File: src/rtl/lpc_host_ctrl.sv
// LPC host master: one IO/memory read/write transaction per request, with SYNC decoding,
// bounded wait timeouts and the LFRAME# abort sequence.
module lpc_host_ctrl #(
    parameter int unsigned SHORT_WAIT_MAX = 8,
    parameter int unsigned LONG_WAIT_MAX  = 1024,
    parameter int unsigned NOSYNC_MAX     = 3
) (
    input  logic        lclk_i,
    input  logic        lreset_i,
    input  logic [3:0]  lad_in_i,
    output logic [3:0]  lad_out_o,
    output logic        lad_oe_o,
    output logic        lframe_o,
    input  logic        req_valid_i,
    output logic        req_ready_o,
    input  logic        req_io_i,
    input  logic        req_write_i,
    input  logic [31:0] req_addr_i,
    input  logic [7:0]  req_wdata_i,
    output logic        rsp_valid_o,
    output logic [7:0]  rsp_rdata_o,
    output logic [1:0]  rsp_status_o
);

    localparam int unsigned WCNT_W = $clog2(LONG_WAIT_MAX + 1);
    localparam int unsigned NS_W   = $clog2(NOSYNC_MAX + 1);

    localparam logic [3:0] S_IDLE      = 4'd0;
    localparam logic [3:0] S_START     = 4'd1;
    localparam logic [3:0] S_CYCDIR    = 4'd2;
    localparam logic [3:0] S_ADDR      = 4'd3;
    localparam logic [3:0] S_WDATA     = 4'd4;
    localparam logic [3:0] S_TAR_H     = 4'd5;
    localparam logic [3:0] S_TAR_Z     = 4'd6;
    localparam logic [3:0] S_SYNC      = 4'd7;
    localparam logic [3:0] S_RDATA     = 4'd8;
    localparam logic [3:0] S_TAR2      = 4'd9;
    localparam logic [3:0] S_ABORT     = 4'd10;
    localparam logic [3:0] S_ABORT_END = 4'd11;

    localparam logic [1:0] ST_OK      = 2'b00;
    localparam logic [1:0] ST_ERR     = 2'b01;
    localparam logic [1:0] ST_TIMEOUT = 2'b10;
    localparam logic [1:0] ST_NORESP  = 2'b11;

    logic [3:0]        state_q, state_d;
    logic [2:0]        cnt_q, cnt_d;
    logic              io_q, io_d;
    logic              write_q, write_d;
    logic [31:0]       addr_q, addr_d;
    logic [7:0]        wdata_q, wdata_d;
    logic [WCNT_W-1:0] wait_cnt_q, wait_cnt_d;
    logic              long_q, long_d;
    logic [NS_W-1:0]   nosync_cnt_q, nosync_cnt_d;
    logic [1:0]        status_q, status_d;
    logic [3:0]        rdata_lo_q, rdata_lo_d;

    logic [3:0]        lad_out_q, lad_out_d;
    logic              lad_oe_q, lad_oe_d;
    logic              lframe_q, lframe_d;
    logic              req_ready_q, req_ready_d;
    logic              rsp_valid_q, rsp_valid_d;
    logic [7:0]        rsp_rdata_q, rsp_rdata_d;
    logic [1:0]        rsp_status_q, rsp_status_d;

    logic              long_now;
    logic [WCNT_W-1:0] wait_lim;
    logic [2:0]        nib_sel;

    always_comb begin
        state_d      = state_q;
        cnt_d        = cnt_q;
        io_d         = io_q;
        write_d      = write_q;
        addr_d       = addr_q;
        wdata_d      = wdata_q;
        wait_cnt_d   = wait_cnt_q;
        long_d       = long_q;
        nosync_cnt_d = nosync_cnt_q;
        status_d     = status_q;
        rdata_lo_d   = rdata_lo_q;
        rsp_valid_d  = 1'b0;
        rsp_rdata_d  = rsp_rdata_q;
        rsp_status_d = rsp_status_q;
        lad_out_d    = 4'hF;
        lad_oe_d     = 1'b0;
        lframe_d     = 1'b1;
        nib_sel      = 3'd0;

        // A 0110 on the current cycle already selects the long limit.
        long_now = long_q | (lad_in_i == 4'b0110);
        wait_lim = long_now ? WCNT_W'(LONG_WAIT_MAX) : WCNT_W'(SHORT_WAIT_MAX);

        case (state_q)
            S_IDLE: begin
                if (req_valid_i && req_ready_q) begin
                    io_d    = req_io_i;
                    write_d = req_write_i;
                    addr_d  = req_addr_i;
                    wdata_d = req_wdata_i;
                    state_d = S_START;
                end
            end
            S_START: begin
                state_d = S_CYCDIR;
                cnt_d   = 3'd0;
            end
            S_CYCDIR: begin
                state_d = S_ADDR;
                cnt_d   = 3'd0;
            end
            S_ADDR: begin
                if (cnt_q == (io_q ? 3'd3 : 3'd7)) begin
                    state_d = write_q ? S_WDATA : S_TAR_H;
                    cnt_d   = 3'd0;
                end else begin
                    cnt_d = cnt_q + 3'd1;
                end
            end
            S_WDATA: begin
                if (cnt_q == 3'd1) begin
                    state_d = S_TAR_H;
                    cnt_d   = 3'd0;
                end else begin
                    cnt_d = cnt_q + 3'd1;
                end
            end
            S_TAR_H: state_d = S_TAR_Z;
            S_TAR_Z: begin
                state_d      = S_SYNC;
                wait_cnt_d   = '0;
                long_d       = 1'b0;
                nosync_cnt_d = '0;
            end
            S_SYNC: begin
                nosync_cnt_d = '0;
                cnt_d        = 3'd0;
                case (lad_in_i)
                    4'b0000, 4'b1001: begin
                        status_d = ST_OK;
                        state_d  = write_q ? S_TAR2 : S_RDATA;
                    end
                    4'b1010: begin
                        status_d = ST_ERR;
                        state_d  = write_q ? S_TAR2 : S_RDATA;
                    end
                    4'b0101, 4'b0110: begin
                        long_d = long_now;
                        if (wait_cnt_q == wait_lim) begin
                            status_d = ST_TIMEOUT;
                            state_d  = S_ABORT;
                        end else begin
                            wait_cnt_d = wait_cnt_q + WCNT_W'(1);
                        end
                    end
                    4'b1111: begin
                        if (nosync_cnt_q == NS_W'(NOSYNC_MAX - 1)) begin
                            status_d = ST_NORESP;
                            state_d  = S_ABORT;
                        end else begin
                            nosync_cnt_d = nosync_cnt_q + NS_W'(1);
                        end
                    end
                    default: begin
                        status_d = ST_NORESP;
                        state_d  = S_ABORT;
                    end
                endcase
            end
            S_RDATA: begin
                if (cnt_q == 3'd0) begin
                    rdata_lo_d = lad_in_i;
                    cnt_d      = 3'd1;
                end else begin
                    rsp_rdata_d = {lad_in_i, rdata_lo_q};
                    state_d     = S_TAR2;
                    cnt_d       = 3'd0;
                end
            end
            S_TAR2: begin
                if (cnt_q == 3'd1) begin
                    state_d      = S_IDLE;
                    rsp_valid_d  = 1'b1;
                    rsp_status_d = status_q;
                end else begin
                    cnt_d = cnt_q + 3'd1;
                end
            end
            S_ABORT: begin
                if (cnt_q == 3'd3) begin
                    state_d = S_ABORT_END;
                end else begin
                    cnt_d = cnt_q + 3'd1;
                end
            end
            S_ABORT_END: begin
                state_d      = S_IDLE;
                rsp_valid_d  = 1'b1;
                rsp_status_d = status_q;
            end
            default: state_d = S_IDLE;
        endcase

        // Pad outputs are decoded from the next state so they register in step with it.
        case (state_d)
            S_START: begin
                lframe_d  = 1'b0;
                lad_oe_d  = 1'b1;
                lad_out_d = 4'b0000;
            end
            S_CYCDIR: begin
                lad_oe_d  = 1'b1;
                lad_out_d = {1'b0, ~io_d, write_d, 1'b0};
            end
            S_ADDR: begin
                lad_oe_d  = 1'b1;
                nib_sel   = (io_d ? 3'd3 : 3'd7) - cnt_d;
                lad_out_d = addr_d[{nib_sel, 2'b00} +: 4];
            end
            S_WDATA: begin
                lad_oe_d  = 1'b1;
                lad_out_d = cnt_d[0] ? wdata_d[7:4] : wdata_d[3:0];
            end
            S_TAR_H, S_ABORT_END: lad_oe_d = 1'b1;
            S_ABORT: begin
                lframe_d = 1'b0;
                lad_oe_d = 1'b1;
            end
            default: ;
        endcase

        req_ready_d = (state_d == S_IDLE) && !rsp_valid_d;
    end

    always_ff @(posedge lclk_i or negedge lreset_i) begin
        if (!lreset_i) begin
            state_q      <= S_IDLE;
            cnt_q        <= 3'd0;
            io_q         <= 1'b0;
            write_q      <= 1'b0;
            addr_q       <= 32'd0;
            wdata_q      <= 8'd0;
            wait_cnt_q   <= '0;
            long_q       <= 1'b0;
            nosync_cnt_q <= '0;
            status_q     <= ST_OK;
            rdata_lo_q   <= 4'd0;
            lad_out_q    <= 4'hF;
            lad_oe_q     <= 1'b0;
            lframe_q     <= 1'b1;
            req_ready_q  <= 1'b0;
            rsp_valid_q  <= 1'b0;
            rsp_rdata_q  <= 8'd0;
            rsp_status_q <= ST_OK;
        end else begin
            state_q      <= state_d;
            cnt_q        <= cnt_d;
            io_q         <= io_d;
            write_q      <= write_d;
            addr_q       <= addr_d;
            wdata_q      <= wdata_d;
            wait_cnt_q   <= wait_cnt_d;
            long_q       <= long_d;
            nosync_cnt_q <= nosync_cnt_d;
            status_q     <= status_d;
            rdata_lo_q   <= rdata_lo_d;
            lad_out_q    <= lad_out_d;
            lad_oe_q     <= lad_oe_d;
            lframe_q     <= lframe_d;
            req_ready_q  <= req_ready_d;
            rsp_valid_q  <= rsp_valid_d;
            rsp_rdata_q  <= rsp_rdata_d;
            rsp_status_q <= rsp_status_d;
        end
    end

    assign lad_out_o    = lad_out_q;
    assign lad_oe_o     = lad_oe_q;
    assign lframe_o     = lframe_q;
    assign req_ready_o  = req_ready_q;
    assign rsp_valid_o  = rsp_valid_q;
    assign rsp_rdata_o  = rsp_rdata_q;
    assign rsp_status_o = rsp_status_q;

endmodule

File: config.mk
export PLATFORM = asap7
export DESIGN_NAME = lpc_host_ctrl
export DESIGN_NICKNAME = d
export VERILOG_FILES = /design/src/rtl/lpc_host_ctrl.sv
export SDC_FILE = /design/constraint.sdc
export NUM_CORES = 1
export LEC_CHECK = 0
export BUFFER_PORTS_ARGS = -buffer_cell BUFx3_ASAP7_75t_R
export CORE_MARGIN = 1
export CORE_UTILIZATION = 59
export CORNER = WC
export CTS_CLUSTER_SIZE = 14
export DETAILED_ROUTE_END_ITERATION = 16
export PLACE_DENSITY = 0.91
export SYNTH_ARGS = -nofsm -noshare
export SYNTH_HDL_FRONTEND = slang
export SYNTH_SLANG_ARGS = --single-unit
File: constraint.sdc
# times in ps, capacitances in fF
create_clock -name lclk_i -period 657 [get_ports lclk_i]
set_input_delay 65.7 -clock lclk_i [delete_from_list [all_inputs] [get_ports lclk_i]]
set_output_delay 65.7 -clock lclk_i [all_outputs]
set_load 2 [all_outputs]
==> results_dict.tcl, run 1 <==
set metrics [dict create \
    finalWeightedCongestion 0.662 \
    power.leakage_nw 909 \
    dieHeight_um 13.2 \
    ys_warn_count 1 \
    clkLatencyLatePin_ps 93 \
    rsz0062_at_grt "no" \
    start_util 0.600 \
    reg2reg_depth 9 \
    ir_drop_v 0.00551 \
    grt_max_degree 57 \
    clock_path_buffers 2 \
    die_w_um 13.2 \
    grt_first_pass_wirelength_um 2340 \
    n_antenna_cell 0 \
    yosys-top-cells-area "DFFASRHQNx1 (44%), OA21x2 (8.2%), NAND2x1 (7.2%), AND2x2 (5.5%), AO21x1 (4.1%)" \
    wl_m2_um 502 \
    synth.distinct_cells 38 \
    yosysTopAreaCell "DFFASRHQNx1" \
    drive_above_1_share 0.385 \
    power_uw 738 \
    drt_iter0_drc 139 \
    nNetsFinal 763 \
    relSlewSlack 0.503 \
    rows 41 \
    yosys-top-cells-count "DFFASRHQNx1 (87), NAND2x1 (61), OA21x2 (60)" \
    worstSetupStartpointType "register" \
    worstPathMaxFanout 21 \
    grt.total_usage 0.101 \
    synth_area_sq_um 74.2 \
    route.vias.total 5505 \
    ys_ff_latch 87 \
    drv_slew 0 \
    setup_violations 0 \
    critPathArrivalTime_ps 702 \
    setup_ws_ps 18.1 \
    period_share 0.972 \
    worstMarginPinSlew_ps 159 \
    cap_violations 0 \
    core_area_sq_um 124 \
    dr_wl_m4_um 147 \
    fmax_mhz 1570 \
    synth.most_common_cell "DFFASRHQNx1" \
    cts_root_buf "BUFx4" \
    ctsHtreeMaxLevel 3 \
    die_area_sq_um 175 \
    m3_length_um 752 \
    route.detailed.drc 0 \
    dominantRegCellSynth "DFFASRHQNx1" \
    design_area_sq_um 89.0 \
    cts_tree "done" \
    synthToLayoutAreaGrowth_pct 19.9 \
    dp_slack_ps 23.2 \
    outcome "completed" \
    dpl.hpwl_um 1060 \
    skew_ps 7.07 \
    drt-total-wl_um 1470 \
    crit_required_ps 720 \
    hold_viol_final 0 \
    min_path_cells 2 \
    power.density_mw_per_mm2 8290 \
    yosys.area.top_type_share 0.444 \
    timing.hold.ws_ps 8.59 \
    crit_path_end_kind "register" \
    hold_class "input port to register" \
    ys_seq_area_frac 0.444 \
    numClockSinks 87 \
    cts_buffers 9 \
    synth_area_per_cell_sq_um 0.139 \
    clk_pin_slew_worst_paths_ps 36 \
    period_needed_ps 639 \
    syn-instance-count 533 \
    async_reset_ff_frac 1.00 \
    postPlaceCellArea_sq_um 84.3 \
    grt_pass1_vias 4984 \
    first_pass_iters 4 \
    viasPerCell 6.87 \
    setup_tns_ps 0 \
    portBuffers 66 \
    path_class "register to register" \
    antenna_left 0 \
    io_pins 67 \
    grt_remaining_overflow 0 \
    routedWlPerCell_um 1.83 \
]
==> layer usage <==
| metal | vias to the layer above | GRT usage | part of all wire |
|---|---|---|---|
| M1 | 2086 | - | - |
| M2 | 2956 | 0.234 | 0.34 |
| M3 | 397 | 0.206 | 0.51 |
| M4 | 64 | 0.0255 | 0.10 |
| M5 | 2 | 0.0326 | 0.042 |
| M6 | 0 | 0 | 0 |
| M7 | - | 0 | 0 |
==> layout by cell type, fill, tap and decap left out, drive strengths merged, types with 15 or more instances in the layout <==
cell type | synthesis | routed
INV | 51 | 53
OA21 | 60 | 60
OR3 | 21 | 21
BUF | 35 | 133
DFFASRHQN | 87 | 87
OR2 | 16 | 16
NOR2 | 15 | 15
AND2 | 47 | 47
TIEHI | 1 | 87
NAND2 | 61 | 61
AO21 | 35 | 35
==> cell families after synthesis <==
family / after synthesis / synth area share
AO/OA/AOI/OAI: 144 / 0.213
XOR/XNOR: 5 / 0.0108
buffers and inverters: 86 / 0.0703
flip-flops: 87 / 0.444
other: 1 / 0.000589
AND/OR/NAND/NOR: 210 / 0.261
==> final timing paths <==
path	startpoint	end	slack, ps
max in group asynchronous	lreset_i	lad_out_o[2]$_DFF_PN1_	467
hold reg to reg	rsp_rdata_o[1]$_DFFE_PN0P_	rsp_rdata_o[1]$_DFFE_PN0P_	83
min in group asynchronous	lreset_i	rsp_rdata_o[0]$_DFFE_PN0P_	14
setup / recovery	state_q[3]$_DFF_PN0_	lad_out_o[2]$_DFF_PN1_	18
setup reg to reg	state_q[3]$_DFF_PN0_	lad_out_o[2]$_DFF_PN1_	18
hold / removal	req_wdata_i[6]	wdata_q[6]$_DFF_PN0_	9
==> state kept, by name, summed over array words and instances (netlist names), 2 cells and up <==
signal        cells
rsp_status_o      2
addr_q           32
wait_cnt_q       11
status_q          2
nosync_cnt_q      2
wdata_q           8
state_q           4
rdata_lo_q        4
cnt_q             3
rsp_rdata_o       8
lad_out_o         4
==> metrics by stage <==
stage                     instances  utilization
after CTS                       772        0.702
final                           801        0.719
after global placement          745        0.682
after global routing            801        0.719
after detailed placement        745        0.682
after floorplan                 619            -
==> power breakdown <==
| group | switching [mW] | total, mW | internal [mW] |
|---|---|---|---|
| logic | 0.208 | 0.446 | 0.238 |
| clock network | 0.0392 | 0.0720 | 0.0328 |
| registers | 0.0319 | 0.220 | 0.187 |
==> worst max-delay path, cell delays in order, from the launching register on <==
cell and delay [ps]:
DFFASRHQNx1 140, INVx2 59, AND4x1 74, AO221x1 66, AOI22x1 34, INVx2 64, OR2x2 51, AO21x1 29
AND5x1 61, OR4x1 27
==> layout make-up <==
cell class                 instances  area [sq um]
multi-input combinational        359          36.0
fill                             581          34.7
sequential                        87          33.0
timing repair buffer             119          9.90
tie                               87          3.81
tap                               82          2.39
inverter                          51          2.27
clock buffer                      14          1.52
clock inverter                     2         0.160
==> what timing repair did <==
item | in CTS | in global routing
setup endpoints to repair | 0 | 1
resized for setup | 0 | 0
endpoints found under the hold margin | 19 | 28
hold buffers | 11 | 28
setup buffers | 0 | 1
No activity file was read; power rests on OpenSTA's default activity.
==> inputs of run 2 (changes only) <==
- CORE_UTILIZATION: 59 -> 41
- PLACE_DENSITY: 0.91 -> 0.7
- clock period: 657 -> 700 ps (I/O delays scaled with it)
==> run 2 against run 1 <==
Clock power up 3.2%. Sequential power down 5%. Fmax down 1.7%. Sequential cell count unchanged. Register-to-register slack better by 32 ps. Critical endpoint unchanged.
==> results_dict.tcl, run 2 (same netlist as run 1, synthesis figures left out) <==
set metrics [dict create \
    skew_ps 6.69 \
    largest_reg_flops 32 \
    dpl.hpwl_um 1090 \
    cts_hold_buf 0 \
    crit_required_ps 767 \
    m3_length_um 710 \
    clkLatencyLatePin_ps 95 \
    crit_path_end_kind "register" \
    routedWlPerCell_um 1.82 \
    use_m2 0.174 \
    worstMarginPinSlew_ps 236 \
    grt_pass1_vias 4923 \
    nNetsFinal 745 \
    dieHeight_um 15.5 \
    drt_iter0_drc 185 \
    rsz0062_at_grt "no" \
    first_pass_iters 4 \
    power.leakage_nw 892 \
    numClockSinks 87 \
    cap_violations 0 \
    synthToLayoutAreaGrowth_pct 18.9 \
    outcome "completed" \
    hold_class "input port to async pin" \
    period_needed_ps 650 \
    power.density_mw_per_mm2 7830 \
    setup_ws_ps 50.4 \
    drive_above_1_share 0.369 \
    route.vias.total 5338 \
    grtUsagem4 0.0126 \
    grt_busiest_layer "M2" \
    drt-total-wl_um 1450 \
    cts_root_buf "BUFx4" \
    layout_common_cells "DFFASRHQNx1 (87), TIEHIx1 (87), BUFx3 (67)" \
    worstSetupStartpointType "register" \
    power_uw 691 \
    relSlewSlack 0.263 \
    core_area_sq_um 177 \
    grt_first_pass_wirelength_um 2330 \
    dp_slack_ps 63.8 \
    die_area_sq_um 239 \
    ir_drop_v 0.00261 \
    top_register "addr_q" \
    fmax_mhz 1540 \
    wl_m2_um 566 \
    grt_max_degree 59 \
    clk_pin_slew_worst_paths_ps 38 \
    viasPerCell 6.68 \
    hold_viol_final 0 \
    path_class "register to register" \
    top_regs "addr_q: 32 flops, wait_cnt_q: 11 flops" \
    io_pins 67 \
    timing.hold.ws_ps 3.75 \
    reg2reg_depth 10 \
    ctsHtreeMaxLevel 3 \
    die_w_um 15.5 \
    setup_tns_ps 0 \
    drv_slew 0 \
    cts_tree "done" \
    cts-resized-gates 0 \
    portBuffers 66 \
    grt_remaining_overflow 0 \
    period_share 0.928 \
    grt.total_usage 0.0739 \
    finalWeightedCongestion 0.554 \
    clock_path_buffers 2 \
    route.detailed.drc 0 \
    critPathArrivalTime_ps 716 \
    grt_util_m3 0.146 \
    postCtsSetupRepairBufs 0 \
    worstPathMaxFanout 58 \
    antenna_left 0 \
    setup_violations 0 \
    dr_wl_m4_um 116 \
    cts_buffers 9 \
    rows 49 \
    n_antenna_cell 0 \
    start_util 0.419 \
]
-- run 2: per-layer routing --
| layer | part of all wire | vias up |
|---|---|---|
| M4 | 0.080 | 54 |
| M2 | 0.39 | 2931 |
| M7 | 0 | - |
| M5 | 0.041 | 0 |
| M1 | - | 2050 |
| M3 | 0.49 | 303 |
| M6 | 0 | 0 |
-- run 2: through the flow --
step                      cell area (sq um)  utilization  std cells
after floorplan                        78.0            -        619
after global placement                 84.7        0.478        760
after detailed placement               84.7        0.478        760
after CTS                              86.6        0.489        776
after global routing                   88.2        0.498        799
final                                  88.2        0.498        799
-- run 2: final timing paths --
path | from | end | slack [ps]
setup / recovery | state_q[0]$_DFF_PN0_ | lad_out_o[2]$_DFF_PN1_ | 50
hold / removal | lreset_i | addr_q[29]$_DFF_PN0_ | 4
setup reg to reg | state_q[0]$_DFF_PN0_ | lad_out_o[2]$_DFF_PN1_ | 50
hold reg to reg | rsp_rdata_o[1]$_DFFE_PN0P_ | rsp_rdata_o[1]$_DFFE_PN0P_ | 84
max in group asynchronous | lreset_i | wait_cnt_q[4]$_DFFE_PN0P_ | 516
min in group lclk_i | req_addr_i[18] | addr_q[18]$_DFF_PN0_ | 6
-- run 2: area by class of cell --
cell class                      instances  area [sq um]
Fill cell                             925          88.9
Multi-Input combinational cell        359          36.0
Sequential cell                        87          33.0
Timing Repair Buffer                  101          8.44
Tie cell                               87          3.81
Tap cell                               98          2.86
Inverter                               51          2.27
Clock buffer                           15          1.79
Clock inverter                          1         0.102
-- run 2: power by group --
group / switching [mW] / internal [mW]
Sequential: 0.0322 / 0.176
Clock: 0.0373 / 0.0369
Combinational: 0.189 / 0.218
-- run 2: critical path, cell delays in order (launching register included) --
cell and delay [ps]:
DFFASRHQNx1 153, BUFx2 65, NAND2x1 23, OR4x1 70
BUFx6f 58, NAND2x1 38, OA21x2 41, OR2x2 29
AO21x1 26, AND5x1 61, OR4x1 28
==> inputs of run 3 (changes only) <==
- RECOVER_POWER: default -> 25
==> run 3 against run 2 <==
Via count unchanged. Sequential share of layout area barely moved. Sequential power about the same. Final cell count unchanged. Routed wire length stayed put. The run now ends with max-slew violations unresolved. Setup slack unchanged.
==> results_dict.tcl, run 3 (same netlist as run 1, synthesis figures left out) <==
set metrics [dict create \
    relSlewSlack -0.300 \
    hold_viol_final 0 \
    combPwrFrac 0.591 \
    ir_drop_v 0.00261 \
    ctsHtreeMaxLevel 3 \
    grt_max_degree 59 \
    top_register "addr_q" \
    cts_root_buf "BUFx4" \
    critPathSlowestCell "DFFASRHQNx1" \
    grt_first_pass_wirelength_um 2330 \
    finalWeightedCongestion 0.554 \
    worstMarginPinSlew_ps 416 \
    synthToLayoutAreaGrowth_pct 18.8 \
    drv_slew 59 \
    grt_remaining_overflow 0 \
    clkLatencyLatePin_ps 95 \
    postPlaceCellArea_sq_um 84.7 \
    switching_power_uw 259 \
    crit_required_ps 767 \
    layout_common_cells "DFFASRHQNx1 (87), TIEHIx1 (87), BUFx3 (67)" \
    design_area_sq_um 88.2 \
    dieHeight_um 15.5 \
    viasPerCell 6.68 \
    grt.total_usage 0.0739 \
    violations "max-slew violations" \
    setup_tns_ps 0 \
    clock_path_buffers 2 \
    route.detailed.drc 0 \
    r2r_slack_ps 50 \
    portBuffers 66 \
    power_uw 691 \
    clockPowerShare 0.107 \
    cp_slowest_stage_delay_ps 153 \
    power.leakage_nw 892 \
    start_util 0.419 \
    grt_pass1_vias 4923 \
    drt-total-wl_um 1450 \
    cts_buffers 9 \
    first_pass_iters 4 \
    p_sw_frac 0.375 \
    internal-power_uw 431 \
    fmax_mhz 1540 \
    drt_iter0_drc 185 \
    hold_class "input port to register" \
    worstPathMaxFanout 58 \
    clk_pin_slew_worst_paths_ps 38 \
    rows 49 \
    p_seq_frac 0.302 \
    outcome "finished, violations left" \
    drive_above_1_share 0.369 \
    numClockSinks 87 \
    routedWlPerCell_um 1.82 \
    antenna_left 0 \
    power.density_mw_per_mm2 7830 \
    core_area_sq_um 177 \
    top_regs "addr_q: 32 flops, wait_cnt_q: 11 flops" \
    rsz0062_at_grt "no" \
    period_share 0.928 \
    die_area_sq_um 239 \
    crit_path_end_kind "register" \
    worstSetupStartpointType "register" \
    nNetsFinal 745 \
    setup_ws_ps 50.4 \
    cap_violations 0 \
    setup_violations 0 \
    skew_ps 6.69 \
    largest_reg_flops 32 \
    n_antenna_cell 0 \
    path_class "register to register" \
    critPathArrivalTime_ps 716 \
    timing.hold.ws_ps 5.75 \
    dp_slack_ps 63.8 \
    route.vias.total 5338 \
    period_needed_ps 650 \
    cts_tree "done" \
    path_cells "BUFx2 > NAND2x1 > OR4x1 > BUFx6f > NAND2x1 > OA21x2 > OR2x2 > AO21x1 > AND5x1 > OR4x1" \
    die_w_um 15.5 \
    dpl.hpwl_um 1090 \
    io_pins 67 \
]
run 3: cell count changes in the layout (fill, tap and decap cells not counted):
| cell | before | now |
|---|---|---|
| BUFx2 | 34 | 35 |
| BUFx4 | 10 | 9 |
run 3: metrics by stage:
stage / cells / util
floorplan: 619 / -
global placement: 760 / 0.478
detailed placement: 760 / 0.478
CTS: 776 / 0.489
global route: 799 / 0.498
finish: 799 / 0.498
run 3: final cells by class:
type / count / area (sq um)
Multi-Input combinational cell: 359 / 36.0
Tie cell: 87 / 3.81
Sequential cell: 87 / 33.0
Clock buffer: 15 / 1.79
Fill cell: 926 / 89.0
Tap cell: 98 / 2.86
Inverter: 51 / 2.27
Clock inverter: 1 / 0.102
Timing Repair Buffer: 101 / 8.41
run 3: repair_timing:
action,CTS,global route
hold endpoints to repair,0,23
gates resized for setup,0,0
hold buffers,0,23
setup buffers,0,0
run 3: path summary, 6_finish.rpt:
kind	startpoint	to	depth (start not counted)
setup reg to reg	state_q[0]$_DFF_PN0_	lad_out_o[2]$_DFF_PN1_	10
max in group asynchronous	lreset_i	wait_cnt_q[4]$_DFFE_PN0P_	2
hold / removal	req_addr_i[18]	addr_q[18]$_DFF_PN0_	2
hold reg to reg	rsp_rdata_o[1]$_DFFE_PN0P_	rsp_rdata_o[1]$_DFFE_PN0P_	1
min in group asynchronous	lreset_i	addr_q[29]$_DFF_PN0_	1
setup / recovery	state_q[0]$_DFF_PN0_	lad_out_o[2]$_DFF_PN1_	10
run 3: power groups by stage:
stage          registers [mW]  logic, mW  clock network [mW]
5_1_grt                 0.211      0.427              0.0789
4_1_cts                 0.208      0.406              0.0755
2_1_floorplan           0.200      0.367                   0
3_5_place_dp            0.212      0.404                   0
3_3_place_gp            0.211      0.400                   0
6_report                0.208      0.408              0.0743
run 3: worst max-delay path, delay by kind of cell, from the launching register on:
kind	cells	cell delay, ps
AND/OR/NAND/NOR	6	249
AO/OA/AOI/OAI	2	66
buffers and inverters	2	122
flip-flops	1	153
run 3: routing by layer:
metal	share of wire	vias to the layer above	GRT usage	wire length (um)
M1	-	2050	-	-
M2	0.39	2931	0.174	566
M3	0.49	303	0.146	710
M4	0.080	54	0.0126	116
M5	0.041	0	0.0291	59
M6	0	0	0	0
M7	0	-	0	0
